<file path="src/rtl/qpsk_iq_demod.sv">
// QPSK I/Q integrate-and-dump demodulator: mixes samples with the NCO, integrates SPS products
// per symbol and slices the dumped integrals. Optional symbol re-alignment under QPSK_DEMOD_SYNC_EN.
module qpsk_iq_demod #(
  parameter int MPR = 12,
  parameter int DW  = 12,
  parameter int SPS = 32
) (
  input  logic                                   clk,
  input  logic                                   reset,
  input  logic                                   clken,
  input  logic [DW-1:0]                          din,
  input  logic                                   din_valid,
  input  logic [MPR-1:0]                         fcos_i,
  input  logic [MPR-1:0]                         fsin_i,
  input  logic                                   nco_valid,
`ifdef QPSK_DEMOD_SYNC_EN
  input  logic                                   sym_sync,
`endif
  output logic [DW+MPR+$clog2(SPS+1)-1:0]        i_acc_o,
  output logic [DW+MPR+$clog2(SPS+1)-1:0]        q_acc_o,
  output logic [1:0]                             sym_o,
  output logic                                   sym_valid
);

  localparam int CW = $clog2(SPS+1);
  localparam int AW = DW + MPR + CW;
  localparam int PW = DW + MPR;
  localparam logic [CW-1:0] LAST = CW'(SPS-1);

  logic                 w_accept;
  logic                 w_sync;
  logic signed [PW-1:0] w_din_x, w_cos_x, w_sin_x;
  logic signed [PW-1:0] w_pi, w_pq;
  logic signed [AW-1:0] w_pi_x, w_pq_x, w_sum_i, w_sum_q;

  logic [CW-1:0]        r_cnt;
  logic                 r_s1_valid;
  logic                 r_s1_last;
  logic signed [PW-1:0] r_pi, r_pq;
  logic signed [AW-1:0] r_acc_i, r_acc_q;
  logic [AW-1:0]        r_i_out, r_q_out;
  logic [1:0]           r_sym;
  logic                 r_sym_valid;

  assign w_accept = clken & din_valid & nco_valid;

`ifdef QPSK_DEMOD_SYNC_EN
  assign w_sync = clken & sym_sync;
`else
  assign w_sync = 1'b0;
`endif

  assign w_din_x = PW'($signed(din));
  assign w_cos_x = PW'($signed(fcos_i));
  assign w_sin_x = PW'($signed(fsin_i));
  assign w_pi    = w_din_x * w_cos_x;
  assign w_pq    = w_din_x * w_sin_x;

  assign w_pi_x  = {{CW{r_pi[PW-1]}}, r_pi};
  assign w_pq_x  = {{CW{r_pq[PW-1]}}, r_pq};
  assign w_sum_i = r_acc_i + w_pi_x;
  assign w_sum_q = r_acc_q + w_pq_x;

  // Stage 1: products plus a tag marking the final sample of the symbol.
  always_ff @(posedge clk or posedge reset) begin
    if (reset) begin
      r_cnt      <= '0;
      r_s1_valid <= 1'b0;
      r_s1_last  <= 1'b0;
      r_pi       <= '0;
      r_pq       <= '0;
    end else if (clken) begin
      r_s1_valid <= w_accept;
      if (w_accept) begin
        r_pi <= w_pi;
        r_pq <= w_pq;
      end
      if (w_sync) begin
        // a sample arriving with the strobe becomes sample 0 of the new symbol
        r_cnt     <= w_accept ? CW'(1) : '0;
        r_s1_last <= 1'b0;
      end else if (w_accept) begin
        r_s1_last <= (r_cnt == LAST);
        r_cnt     <= (r_cnt == LAST) ? '0 : r_cnt + CW'(1);
      end
    end
  end

  // Stage 2: integrate, or dump the final sum and restart from zero.
  always_ff @(posedge clk or posedge reset) begin
    if (reset) begin
      r_acc_i     <= '0;
      r_acc_q     <= '0;
      r_i_out     <= '0;
      r_q_out     <= '0;
      r_sym       <= 2'b00;
      r_sym_valid <= 1'b0;
    end else begin
      r_sym_valid <= 1'b0;
      if (clken) begin
        if (w_sync) begin
          r_acc_i <= '0;
          r_acc_q <= '0;
        end else if (r_s1_valid) begin
          if (r_s1_last) begin
            r_i_out     <= w_sum_i;
            r_q_out     <= w_sum_q;
            r_sym       <= {w_sum_i[AW-1], w_sum_q[AW-1]};
            r_sym_valid <= 1'b1;
            r_acc_i     <= '0;
            r_acc_q     <= '0;
          end else begin
            r_acc_i <= w_sum_i;
            r_acc_q <= w_sum_q;
          end
        end
      end
    end
  end

  assign i_acc_o   = r_i_out;
  assign q_acc_o   = r_q_out;
  assign sym_o     = r_sym;
  assign sym_valid = r_sym_valid;

endmodule

</file>
<file path="config.mk">
export PLATFORM = ihp-sg13g2
export DESIGN_NAME = qpsk_iq_demod
export DESIGN_NICKNAME = d
export VERILOG_FILES = /design/src/rtl/qpsk_iq_demod.sv
export SDC_FILE = /design/constraint.sdc
export NUM_CORES = 1
export LEC_CHECK = 0
export ABC_AREA = 0
export BUFFER_PORTS_ARGS = -buffer_cell sg13g2_buf_4
export CORE_ASPECT_RATIO = 0.75
export CORE_MARGIN = 17
export CORE_UTILIZATION = 50
export DETAILED_ROUTE_END_ITERATION = 8
export HOLD_SLACK_MARGIN = 0.12
export PLACE_DENSITY = 0.69
export SETUP_SLACK_MARGIN = 0.1
export SYNTH_ARGS = -nofsm -noshare
export SYNTH_HDL_FRONTEND = slang
export SYNTH_SLANG_ARGS = --single-unit
</file>
<file path="constraint.sdc">
create_clock -name clk -period 3.8 [get_ports clk]
set_clock_uncertainty 0.1 [all_clocks]
set_input_delay 0.38 -clock clk [delete_from_list [all_inputs] [get_ports clk]]
set_output_delay 0.38 -clock clk [all_outputs]
set_load 0.005 [all_outputs]
</file>
==> results of run 1 <==
worst reg2reg max path: cells and delay by family, from the launching register on:
| kind | cells | stage delay (ns) |
|---|---|---|
| AND/OR/NAND/NOR | 5 | 0.50 |
| flip-flops | 1 | 0.20 |
| buffers and inverters | 32 | 2.36 |
| AO/OA/AOI/OAI | 8 | 0.83 |
| XOR/XNOR | 1 | 0.20 |
layout by cell type, fill, tap and decap left out, types with 88 or more instances in the layout:
master	synthesis	final
sg13g2_and2_1	94	93
sg13g2_inv_1	142	156
sg13g2_o21ai_1	431	431
sg13g2_a22oi_1	88	88
sg13g2_or2_1	98	98
sg13g2_dfrbpq_1	177	173
sg13g2_nor2_1	269	260
sg13g2_buf_2	42	114
sg13g2_buf_4	26	111
sg13g2_xnor2_1	525	525
sg13g2_nand2_1	569	538
sg13g2_a21oi_1	203	189
sg13g2_buf_1	234	973
sg13g2_xor2_1	143	143
per-stage QoR:
| step | power [uW] | setup TNS [ns] | hold slack [ns] | worst slack, ns | util [%] |
|---|---|---|---|---|---|
| finish | 16100 | -6.04 | 0.173 | -0.486 | 62.8 |
| detailed placement | 12300 | -2.53 | 0.170 | -0.338 | 56.8 |
| global placement | 12100 | -1.46 | 0.166 | -0.308 | 56.8 |
| global route | 17300 | -14.56 | 0.129 | -0.832 | 62.8 |
| floorplan | 9850 | 0 | 0.156 | 0.0649 | - |
| CTS | 15400 | 0 | 0.154 | 0.0830 | 61.0 |
synthesized netlist by cell type (38+ instances only):
cell type and count:
sg13g2_a21o_1 51, sg13g2_a21oi_1 203, sg13g2_a221oi_1 40, sg13g2_a22oi_1 88, sg13g2_and2_1 94, sg13g2_buf_1 234, sg13g2_buf_2 42, sg13g2_dfrbpq_1 177
sg13g2_inv_1 142, sg13g2_nand2_1 569, sg13g2_nand2b_1 80, sg13g2_nand3_1 50, sg13g2_nor2_1 269, sg13g2_nor2b_1 43, sg13g2_nor3_1 38, sg13g2_o21ai_1 431
sg13g2_or2_1 98, sg13g2_xnor2_1 525, sg13g2_xor2_1 143
where the power goes:
part	internal, uW	total, uW	switching [uW]
Clock	1880	2610	727
Sequential	3230	3650	412
Combinational	4480	9810	5330
repair_timing:
item | 4_1_cts | 5_1_grt
hold buffers | 0 | 3
hold endpoints to repair | 0 | 2
endpoints found under the setup margin | 25 | 42
pin swaps | 71 | 161
setup buffers | 139 | 103
gates resized for setup | 26 | 127
sequential cells by signal, summed over array words and instances, names as in the netlist, 6 cells and up:
| name | cells |
|---|---|
| i_acc_o | 30 |
| r_cnt | 6 |
| r_acc_i | 30 |
| r_pi | 24 |
| r_pq | 24 |
| q_acc_o | 29 |
| r_acc_q | 30 |
path summary, 6_finish.rpt:
path	from	end	slack, ns	cells past startpoint
setup reg to reg	r_pq[1]$_DFFE_PP0P_	r_acc_q[12]$_DFFE_PP0P_	-0.49	46
max in group asynchronous	reset	r_acc_q[12]$_DFFE_PP0P_	2.28	6
setup / recovery	r_pq[1]$_DFFE_PP0P_	r_acc_q[12]$_DFFE_PP0P_	-0.49	46
hold reg to reg	r_cnt[5]$_DFFE_PP0P_	r_cnt[5]$_DFFE_PP0P_	0.17	1
min in group asynchronous	reset	i_acc_o[25]$_DFFE_PP0P_	0.33	2
hold / removal	r_cnt[5]$_DFFE_PP0P_	r_cnt[5]$_DFFE_PP0P_	0.17	1
routing by layer:
| layer | GRT usage (%) | routed length (um) | vias up | part of all wire [%] |
|---|---|---|---|---|
| Metal1 | - | - | 13578 | - |
| Metal3 | 18.1 | 41600 | 750 | 44 |
| Metal2 | 25.9 | 46900 | 11139 | 50 |
| Metal4 | 0.410 | 5060 | 7 | 5.4 |
| Metal5 | 0 | 41 | - | 0.044 |
layout make-up:
| cell class | instances | area, sq um |
|---|---|---|
| clock buffer | 49 | 2220 |
| clock inverter | 15 | 81.6 |
| fill | 4525 | 31200 |
| inverter | 142 | 775 |
| multi-input combinational | 2879 | 29800 |
| sequential | 177 | 8680 |
| timing repair buffer | 1247 | 11100 |
kinds of logic after synthesis:
group	share of synthesized area (%)
AO/OA/AOI/OAI	19.0
XOR/XNOR	22.8
buffers and inverters	10.4
flip-flops	20.4
multiplexers	0.427
AND/OR/NAND/NOR	27.0
==> results, run 1 <==
- The run finished, with violations left.
- The final reports fail on max-fanout violations, negative setup slack.
- Excluding fillers, the count of instances in the completed layout stands at 4509.
- The fraction of final layout cells sized beyond drive strength 1 is 9.76%.
- STA classifies the critical path endpoint as a register.
- In this run the standard cell core region covers 0.0838 sq mm.
- The count of input and output buffers is 103.
- After layout, the minimum clock period comes to 4.29 ns.
- The first-pass GRT wire length is 145000 um.
- In the routed design, unresolved DRC markers number 0.
- The number of global-route vias before repair is 24429.
- The average via count per standard cell is 5.65.
- The clock sink count is 177.
- Setup repair after global routing could not meet its margin everywhere.
- The max-fanout violation count is 1.
- The slew at the pin closest to its max-slew limit is 0.365 ns.
- For this run, the slowest stage of the critical path takes 0.20 ns.
- The final worst slack is -0.486 ns.
- Grouping stages by cell kind, the critical path spends the most delay in buffers and inverters.
- The repair_antennas step left the layout with diodes totalling 0.
- Counting every net in the synthesized netlist gives 3584.
- The die is 286 um tall.
- The maximum resistive drop on vdd is 38900 uV.
- The root buffer selected by CTS is sg13g2_buf_16.
- For this block, the routed nets add up to 93600 um of wire.
- The count of boundary I/O pins is 104.
- The total power divided by cell area is 305 mW/mm^2.
- The initial antenna violation count is 0.
- At the worst endpoint, the arrival time is 4.36 ns.
- During tapcell insertion the tool placed 0 well taps.
- The net count of the finished layout is 4537.
- Once placement completed, the tool counted placed cells totaling 4200.
- The later pin in the worst-skew pair is clocked with a latency of 0.30 ns.
- The tightest min-delay check is of the register to register type.
- The clock slew at the register clock pins of the worst setup and hold paths is 0.02 ns.
- The largest net degree at the start of global routing is 17.
- A synthesized cell averages 12.0 sq um.
- The share of synthesized area occupied by flip-flops and latches is 20.4%.
- Of all nets on the critical path, the largest fanout is 4.
- The portion of the clock cycle consumed by the worst path in the final layout is 113%.
- The hold violation count in the final report is 0.
- The number of warnings printed during yosys synthesis is 1.
- The commonest register cell after synthesis is sg13g2_dfrbpq_1.
- The startpoint type of the worst setup path is a register.
- The clock buffer count from CTS is 49.
- In the global route stage, overall resource usage came out at 10.9%.
- The number of buffers and inverters on the critical path is 32.
- The most numerous cell type found on the critical path is sg13g2_buf_1.
- TritonCTS built the clock tree.
- The number of nets still failing antenna checks after routing is 0.
- The floorplan die width is 371 um.
- The post-route cell area is 0.0526 sq mm.
- sg13g2_dfrbpq_1 takes more of the synthesized area than any other cell.
- In this run the static leakage power is 2.29 uW.
- The leftover overflow at the end of global routing is 0.
- The endpoint required time on the critical path is 3.87 ns.
- The worst pin sits at a relative slew slack of 85.5%.
- After synthesis, the cell types taking the most area are sg13g2_dfrbpq_1, sg13g2_xnor2_1, sg13g2_nand2_1, sg13g2_o21ai_1, sg13g2_xor2_1.
- The total via count after detailed routing is 25474.
- After the first detailed-routing iteration, the DRC count stood at 1390.
- The area share of the largest cell type after synthesis is 20.4%.
- The placed instances occupy a cell area of 0.0476 sq mm.
- The count of pins over their slew limit was 0.
- After synthesis the netlist holds a flip-flop and latch count of 177.
- The synthesized instance count is 3543.
- The synthesis-to-finish area growth is 23.9%.
- By startpoint and endpoint, the worst setup path is classified as register to register.
- The last weighted congestion value of the routability-driven placer is 0.455.
- CTS built an H-tree with a depth of 5.
- The die covers 0.106 sq mm.
- The first detailed-routing pass ran for 5 iterations.
- The routed wirelength normalized by instance count is 20.8 um.
- For this configuration, the core starts out at a cell density of 50.7%.
- The synthesized area is 0.0425 sq mm.
- The row count is 66.
- The max-cap check violation count is 0.
- The count of unique library cells instantiated by Yosys is 37.
- The count of endpoints failing setup in the final report is 28.
- The maximum clock path buffer count is 3.
- The highest-delay cell along the critical path is sg13g2_dfrbpq_2.
- The HPWL after detailed placement is 72700 um.
- Static timing analysis puts the maximum clock frequency at 233 MHz.
No activity file was read; power rests on OpenSTA's default activity.
==> inputs of run 2 (changes only) <==
--- a/config.mk
+++ b/config.mk
@@ -13,6 +13,7 @@
 export DETAILED_ROUTE_END_ITERATION = 8
 export HOLD_SLACK_MARGIN = 0.12
 export PLACE_DENSITY = 0.69
+export REMOVE_ABC_BUFFERS = 1
 export SETUP_SLACK_MARGIN = 0.1
 export SYNTH_ARGS = -nofsm -noshare
 export SYNTH_HDL_FRONTEND = slang
==> run 2 against run 1 <==
Compared with the run above: the flow still finishes with violations (max-fanout violations, negative setup slack); sequential cell count stayed put; via count up 1.3%; count of clock-buffer cells in the layout unchanged; critical endpoint is now q_acc_o[3]$_DFFE_PP0P_; maximum frequency fell by 2.0%; critical path type unchanged; worst setup slack lost 0.088 ns; hold slack worse by 0.0088 ns; power shrank 0.34%; highest routed layer unchanged; register-to-register slack lost 0.09 ns; sequential power is essentially flat; critical path depth up 7.
==> results, run 2 (same netlist as run 1, synthesis figures left out) <==
- The core area was 0.0838 sq mm (unchanged).
- The clock slew at the register clock pins of the worst setup and hold paths came to 0.02 ns (about the same).
- The number of global-route vias before repair came to 24693 (+1.1%).
- The maximum fanout along the worst path came to 3 (-1).
- The portion of the clock cycle consumed by the worst path in the final layout was 115% (+2.3 points).
- The count of pins over their slew limit is 0 (unchanged).
- The multi-input logic area is 0.0298 sq mm (+0.15%).
- The average via count per standard cell is 5.76 (+1.9%).
- The slew at the pin closest to its max-slew limit is 0.515 ns (+0.150 ns).
- The worst-skew pair later-pin latency was 0.30 ns (about the same).
- The routed wirelength normalized by instance count is 21.7 um (+4.4%).
- The share of the core filled with cells in the final layout is 63.0% (+0.21 points).
- The number of nets still failing antenna checks after routing was 0 (unchanged).
- The global routing usage summed across all routing layers is 11.2% (+0.25 points).
- In this design, the largest share of critical-path delay is due to buffers and inverters.
- The initial cell density of the core came to 50.7% (unchanged).
- The shortest clock period the worst path allows after layout is 4.37 ns (+0.0882 ns).
- The count of input and output buffers is 103 (unchanged).
- Among the stages of the critical path, the cell type that occurs most often is sg13g2_buf_1.
- The last weighted congestion value of the routability-driven placer is 0.500 (+9.9%).
- The initial antenna violation count was 0 (unchanged).
- The max-fanout violation count is 1 (unchanged).
- The checks that failed: max-fanout violations, negative setup slack.
- The final worst slack is -0.574 ns (-0.0882 ns).
- The clock sink count is 177 (unchanged).
- The length of the first detailed-routing pass in iterations is 5 (unchanged).
- The count of boundary I/O pins is 104 (unchanged).
- The flow ran to the end, but the final reports show violations.
- The worst hold path belongs to the class input port to register.
- The first-pass GRT wire length is 148000 um (+1.7%).
- The largest incremental delay on the critical path is 0.19 ns (about the same).
- The wire length after detailed routing is 97100 um (+3.7%).
- The final worst hold slack is 0.164 ns (-0.00883 ns).
- The highest-delay cell along the critical path is sg13g2_dfrbpq_2.
- The clock buffer count from CTS is 49 (unchanged).
- The fraction of final layout cells sized beyond drive strength 1 is 9.55% (-0.21 points).
- Setup repair after global routing could not meet its margin everywhere.
- The combinational share of power came to 61.0% (about the same).
- The die height is 286 um (unchanged).
- The number of levels the H-tree was split into is 5 (unchanged).
- In the layout the commonest cells are sg13g2_buf_1, sg13g2_nand2_1, sg13g2_xnor2_1, sg13g2_o21ai_1, sg13g2_nor2_1.
- Leaving out fill and tap cells, the most frequent cell in the layout is sg13g2_buf_1.
- The number of filler cells placed in the layout is 4531 (+0.13%).
- The sequential cell fraction of total power was 22.7% (about the same).
- The number of remaining DRC errors is 0 (unchanged).
- From synthesis to final layout, the design area changed by 24.3%.
- The number of buffers and inverters on the critical path is 48 (+50%).
- The count of antenna diodes in the layout came to 0 (unchanged).
- The maximum resistive drop on vdd is 13500 uV (-65%).
- The startpoint type of the worst setup path is a register.
- The leftover overflow at the end of global routing is 0 (unchanged).
- The number of DRC markers after the initial detailed-route iteration is 1367 (-1.7%).
- The largest net degree at the start of global routing is 17 (unchanged).
- The maximum clock path buffer count was 3 (unchanged).
- The TritonCTS clock tree is done.
- The row count is 66 (unchanged).
- The clock share of power is 16.3% (about the same).
- The static leakage is 2.29 uW (about the same).
- The internal power of the cells is 9660 uW (+0.69%).
- The endpoint required time on the critical path came to 3.86 ns (about the same).
- The endpoint class of the critical path is a register.
- The hold violation count in the final report was 0 (unchanged).
- The root buffer cell chosen for the clock tree is sg13g2_buf_16.
- The floorplan die area is 0.106 sq mm (unchanged).
- The half-perimeter wire length of the detailed placement result was 72500 um (-0.28%).
- The maximum clock frequency was 229 MHz (-2.0%).
- The remaining max-slew budget at the tightest pin is 79.5% (-6.0 points).
- The critical path is of the register to register type.
- The net switching fraction of the power is 39.7% (-0.62 points).
- The data arrival time at the worst-slack endpoint is 4.44 ns (+0.08 ns).
- The net load switching power is 6350 uW (-1.9%).
- The count of endpoints failing setup in the final report is 25 (-11%).
- The number of well-tap cells placed is 0 (unchanged).
- The total via count after detailed routing is 25800 (+1.3%).
- The total power divided by cell area was 303 mW/mm^2 (-0.67%).
- The floorplan die width was 371 um (unchanged).
- The max-cap check violation count was 0 (unchanged).
- The number of nets at the end of the flow is 4509 (-0.62%).
- The total area of sequential cells is 0.00867 sq mm (about the same).
run 2: per-stage QoR:
stage,power (uW),setup TNS (ns),cells,setup slack (ns),cell area (sq um)
floorplan,9420,0,3198,0.0192,38900
detailed placement,11800,-1.67,4115,-0.289,46800
global route,17200,-14.13,4481,-0.720,52800
finish,16000,-6.04,4481,-0.574,52800
CTS,15100,0,4380,0.0475,50800
global placement,11600,-0.951,4115,-0.199,46800
run 2: metal layers:
metal | GRT usage, % | up-vias | wire [um]
Metal4 | 0.567 | 4 | 5320
Metal1 | - | 13537 | -
Metal5 | 0 | - | 46
Metal2 | 24.7 | 11465 | 46100
Metal3 | 19.8 | 794 | 45600
run 2: power by group through the flow:
stage	Clock, uW	Combinational (uW)	Sequential [uW]
global placement	0	8040	3610
global route	2710	10800	3700
finish	2610	9760	3640
CTS	2620	8860	3610
detailed placement	0	8220	3620
floorplan	0	5870	3550
run 2: worst paths after layout:
check	to	cells past startpoint	startpoint	slack [ns]
worst max-delay path	q_acc_o[3]$_DFFE_PP0P_	53	r_acc_q[1]$_DFFE_PP0P_	-0.57
worst min-delay path	r_s1_valid$_DFFE_PP0P_	2	clken	0.16
worst max register to register	q_acc_o[3]$_DFFE_PP0P_	53	r_acc_q[1]$_DFFE_PP0P_	-0.57
worst min register to register	r_cnt[5]$_DFFE_PP0P_	1	r_cnt[5]$_DFFE_PP0P_	0.18
max in group asynchronous	r_acc_q[16]$_DFFE_PP0P_	6	reset	2.35
min in group asynchronous	sym_valid$_DFF_PP0_	2	reset	0.29
run 2: final cells by class:
type / count / area share [%]
Clock buffer: 49 / 4.21
Clock inverter: 15 / 0.155
Inverter: 142 / 1.47
Multi-Input combinational cell: 2879 / 56.5
Sequential cell: 177 / 16.4
Timing Repair Buffer: 1219 / 21.3
run 2: timing repair:
item / CTS / global route
endpoints found under the setup margin: 20 / 47
hold endpoints to repair: 0 / 0
hold buffers: 0 / 0
resized for setup: 22 / 187
setup buffers: 201 / 102
pin swaps: 65 / 183
==> inputs of run 3 (changes only) <==
--- a/config.mk
+++ b/config.mk
@@ -12,7 +12,7 @@
 export CORE_UTILIZATION = 50
 export DETAILED_ROUTE_END_ITERATION = 8
 export HOLD_SLACK_MARGIN = 0.12
-export PLACE_DENSITY = 0.69
+export PLACE_DENSITY = 0.73
 export REMOVE_ABC_BUFFERS = 1
 export SETUP_SLACK_MARGIN = 0.1
 export SYNTH_ARGS = -nofsm -noshare
==> run 3 against run 2 <==
Compared with the run above: global-route usage up 0.094 points; largest cell class unchanged; sequential share of layout area about the same; worst setup slack better by 0.13 ns; core utilization about the same; via count up 1.5%; combinational power about the same; the flow still finishes with violations (max-fanout violations, negative setup slack).
==> results, run 3 (same netlist as run 1, synthesis figures left out) <==
- The startpoint type of the worst setup path is an input port.
- The number of well-tap cells placed is 0 (unchanged).
- The row count is 66 (unchanged).
- The final reports fail on max-fanout violations, negative setup slack.
- The number of DRC markers after the initial detailed-route iteration is 1831 (+34%).
- The max-cap check violation count is 0 (unchanged).
- The highest-delay cell along the critical path is sg13g2_nor4_2.
- The total power divided by cell area is 304 mW/mm^2 (+0.12%).
- The shortest clock period the worst path allows after layout is 4.25 ns (-0.129 ns).
- The floorplan die width is 371 um (unchanged).
- The leftover overflow at the end of global routing came to 0 (unchanged).
- The most common cell after layout, fill and taps aside is sg13g2_buf_1.
- The max-fanout violation count came to 1 (unchanged).
- The last weighted congestion value of the routability-driven placer is 0.518 (+3.5%).
- In this run the most critical hold path is launched from r_cnt[4]$_DFFE_PP0P_.
- The post-placement worst setup slack is -0.587 ns (-0.298 ns).
- The clock sink count came to 177 (unchanged).
- The root buffer selected by CTS is sg13g2_buf_16.
- The routed wirelength normalized by instance count is 21.9 um (+1.2%).
- The die height is 286 um (unchanged).
- The number of nets still failing antenna checks after routing is 0 (unchanged).
- The initial cell density of the core was 50.7% (unchanged).
- The total area of sequential cells was 0.00868 sq mm (about the same).
- Setup repair after global routing could not meet its margin everywhere.
- The multi-input logic area is 0.0298 sq mm (unchanged).
- STA classifies the critical path endpoint as a register.
- The portion of the clock cycle consumed by the worst path in the final layout is 112% (-3.4 points).
- TritonCTS built the clock tree.
- The kind of path behind the tightest hold check is register to register.
- The worst hold path stage count is 1 (-1).
- The initial antenna violation count is 0 (unchanged).
- The clock buffer count from CTS is 49 (unchanged).
- The length of the first detailed-routing pass in iterations came to 7 (+2).
- The maximum fanout along the worst path is 5 (+2).
- In the layout the commonest cells are sg13g2_buf_1, sg13g2_nand2_1, sg13g2_xnor2_1, sg13g2_o21ai_1, sg13g2_nor2_1.
- The net load switching power is 6400 uW (+0.80%).
- The total via count after detailed routing is 26182 (+1.5%).
- The count of endpoints failing setup in the final report is 15 (-40%).
- Among the stages of the critical path, the cell type that occurs most often is sg13g2_buf_1.
- The slew at the pin closest to its max-slew limit is 0.324 ns (-0.191 ns).
- The flow ran to the end, but the final reports show violations.
- The number of remaining DRC errors was 0 (unchanged).
- The remaining max-slew budget at the tightest pin is 87.1% (+7.6 points).
- The register-to-register setup slack is -0.09 ns (+0.48 ns).
- The number of levels the H-tree was split into is 5 (unchanged).
- The worst reg-to-reg path cell count came to 37 (-30%).
- The clock slew at the register clock pins of the worst setup and hold paths is 0.02 ns (about the same).
- The number of global-route vias before repair is 25040 (+1.4%).
- The global routing usage summed across all routing layers is 11.3% (+0.094 points).
- The endpoint of the lowest-slack register-to-register path is q_acc_o[17]$_DFFE_PP0P_.
- The count of input and output buffers is 103 (unchanged).
- The launch point of the worst reg-to-reg path is r_acc_q[1]$_DFFE_PP0P_.
- The critical path in this run is classified as input port to register.
- The static leakage is 2.28 uW (-0.32%).
- The aggregate negative setup slack is -2.33 ns (+3.71 ns).
- The floorplan die area is 0.106 sq mm (unchanged).
- The maximum clock path buffer count was 3 (unchanged).
- The final worst slack is -0.446 ns (+0.129 ns).
- The maximum resistive drop on vdd was 13700 uV (+0.85%).
- The data arrival time at the worst-slack endpoint came to 4.32 ns (-0.12 ns).
- The synthesis-to-finish area growth is 24.3% (about the same).
- The count of pins over their slew limit was 0 (unchanged).
- The internal power of the cells came to 9620 uW (-0.38%).
- The share of the core filled with cells in the final layout is 63.0% (about the same).
- The sequential cell fraction of total power is 22.7% (about the same).
- The fraction of final layout cells sized beyond drive strength 1 is 9.28% (-0.27 points).
- The core area is 0.0838 sq mm (unchanged).
- The number of nets at the end of the flow came to 4534 (+0.55%).
- The wire length after detailed routing came to 98800 um (+1.8%).
- The largest incremental delay on the critical path is 0.31 ns (+0.12 ns).
- The count of boundary I/O pins is 104 (unchanged).
- The net switching fraction of the power is 39.9% (+0.28 points).
- The first-pass GRT wire length came to 150000 um (+1.4%).
- The clock share of power came to 16.4% (about the same).
- The count of antenna diodes in the layout was 0 (unchanged).
- The hold violation count in the final report is 0 (unchanged).
- The worst-skew pair later-pin latency is 0.31 ns (about the same).
- The average via count per standard cell came to 5.81 (+0.92%).
- The number of filler cells placed in the layout came to 4524 (-0.15%).
- The endpoint required time on the critical path was 3.87 ns (about the same).
- The path with the worst hold slack has its endpoint at r_cnt[4]$_DFFE_PP0P_.
- The maximum clock frequency was 236 MHz (+3.0%).
- The largest net degree at the start of global routing came to 17 (unchanged).
- The half-perimeter wire length of the detailed placement result is 74100 um (+2.3%).
- The combinational share of power is 60.9% (about the same).
## run 3: changes by cell type in the layout (fill, tap and decap cells not counted), moves of 3 or more
cell | before | now
sg13g2_buf_4 | 103 | 106
sg13g2_nor2_2 | 8 | 13
sg13g2_nand2_1 | 543 | 549
sg13g2_dlygate4sd3_1 | 0 | 3
sg13g2_a21oi_1 | 185 | 180
sg13g2_nand2_2 | 42 | 36
sg13g2_nor2_1 | 264 | 259
sg13g2_a21oi_2 | 26 | 31
sg13g2_buf_8 | 56 | 41
sg13g2_buf_1 | 961 | 997
## run 3: worst max path at each step
stage                                      end  slack, ns  depth (start not counted)      start
final                      r_pi[8]$_DFFE_PP0P_      -0.45                         43     din[3]
after detailed placement  r_pq[23]$_DFFE_PP0P_      -0.59                         29     din[3]
after global placement    r_pq[23]$_DFFE_PP0P_      -0.21                         27     din[1]
after global routing       r_pi[8]$_DFFE_PP0P_      -0.53                         44     din[3]
after CTS                 r_pi[23]$_DFFE_PP0P_       0.10                         29  fcos_i[4]
after floorplan           r_pi[23]$_DFFE_PP0P_       0.02                         25  fcos_i[5]
## run 3: per-layer routing
metal,up-vias,global-route usage [%],wire length [um]
Metal5,-,0.0352,153
Metal2,11677,25.4,47200
Metal1,13576,-,-
Metal3,910,19.9,45600
Metal4,19,0.169,5780
## run 3: critical path, delay by kind of cell
kind,cells,cell delay [ns]
buffers and inverters,32,2.49
AND/OR/NAND/NOR,5,0.71
AO/OA/AOI/OAI,5,0.60
XOR/XNOR,1,0.14
## run 3: cell type report
type	instances	area share, %
clock buffer	49	4.21
clock inverter	15	0.155
inverter	142	1.47
multi-input combinational	2879	56.5
sequential	177	16.4
timing repair buffer	1244	21.2
## run 3: per-stage QoR
| step | hold slack, ns | power [uW] | instance area (sq um) | std cells |
|---|---|---|---|---|
| finish | 0.177 | 16000 | 52800 | 4506 |
| global route | 0.189 | 17200 | 52800 | 4506 |
| CTS | 0.135 | 15100 | 50800 | 4333 |
| detailed placement | 0.168 | 12000 | 47300 | 4171 |
| global placement | 0.169 | 11700 | 47300 | 4169 |
| floorplan | 0.156 | 9420 | 38900 | 3198 |
## run 3: power groups by stage
stage / Clock (uW) / Combinational, uW / Sequential, uW
2_1_floorplan: 0 / 5870 / 3550
3_3_place_gp: 0 / 8140 / 3600
3_5_place_dp: 0 / 8350 / 3620
4_1_cts: 2640 / 8890 / 3610
5_1_grt: 2740 / 10800 / 3690
6_report: 2630 / 9760 / 3630
## run 3: repair_timing
item / CTS / global route
hold buffers: 1 / 2
pin swaps: 93 / 180
setup endpoints to repair: 25 / 45
setup buffers: 97 / 171
gates resized for setup: 47 / 117
hold endpoints to repair: 1 / 1
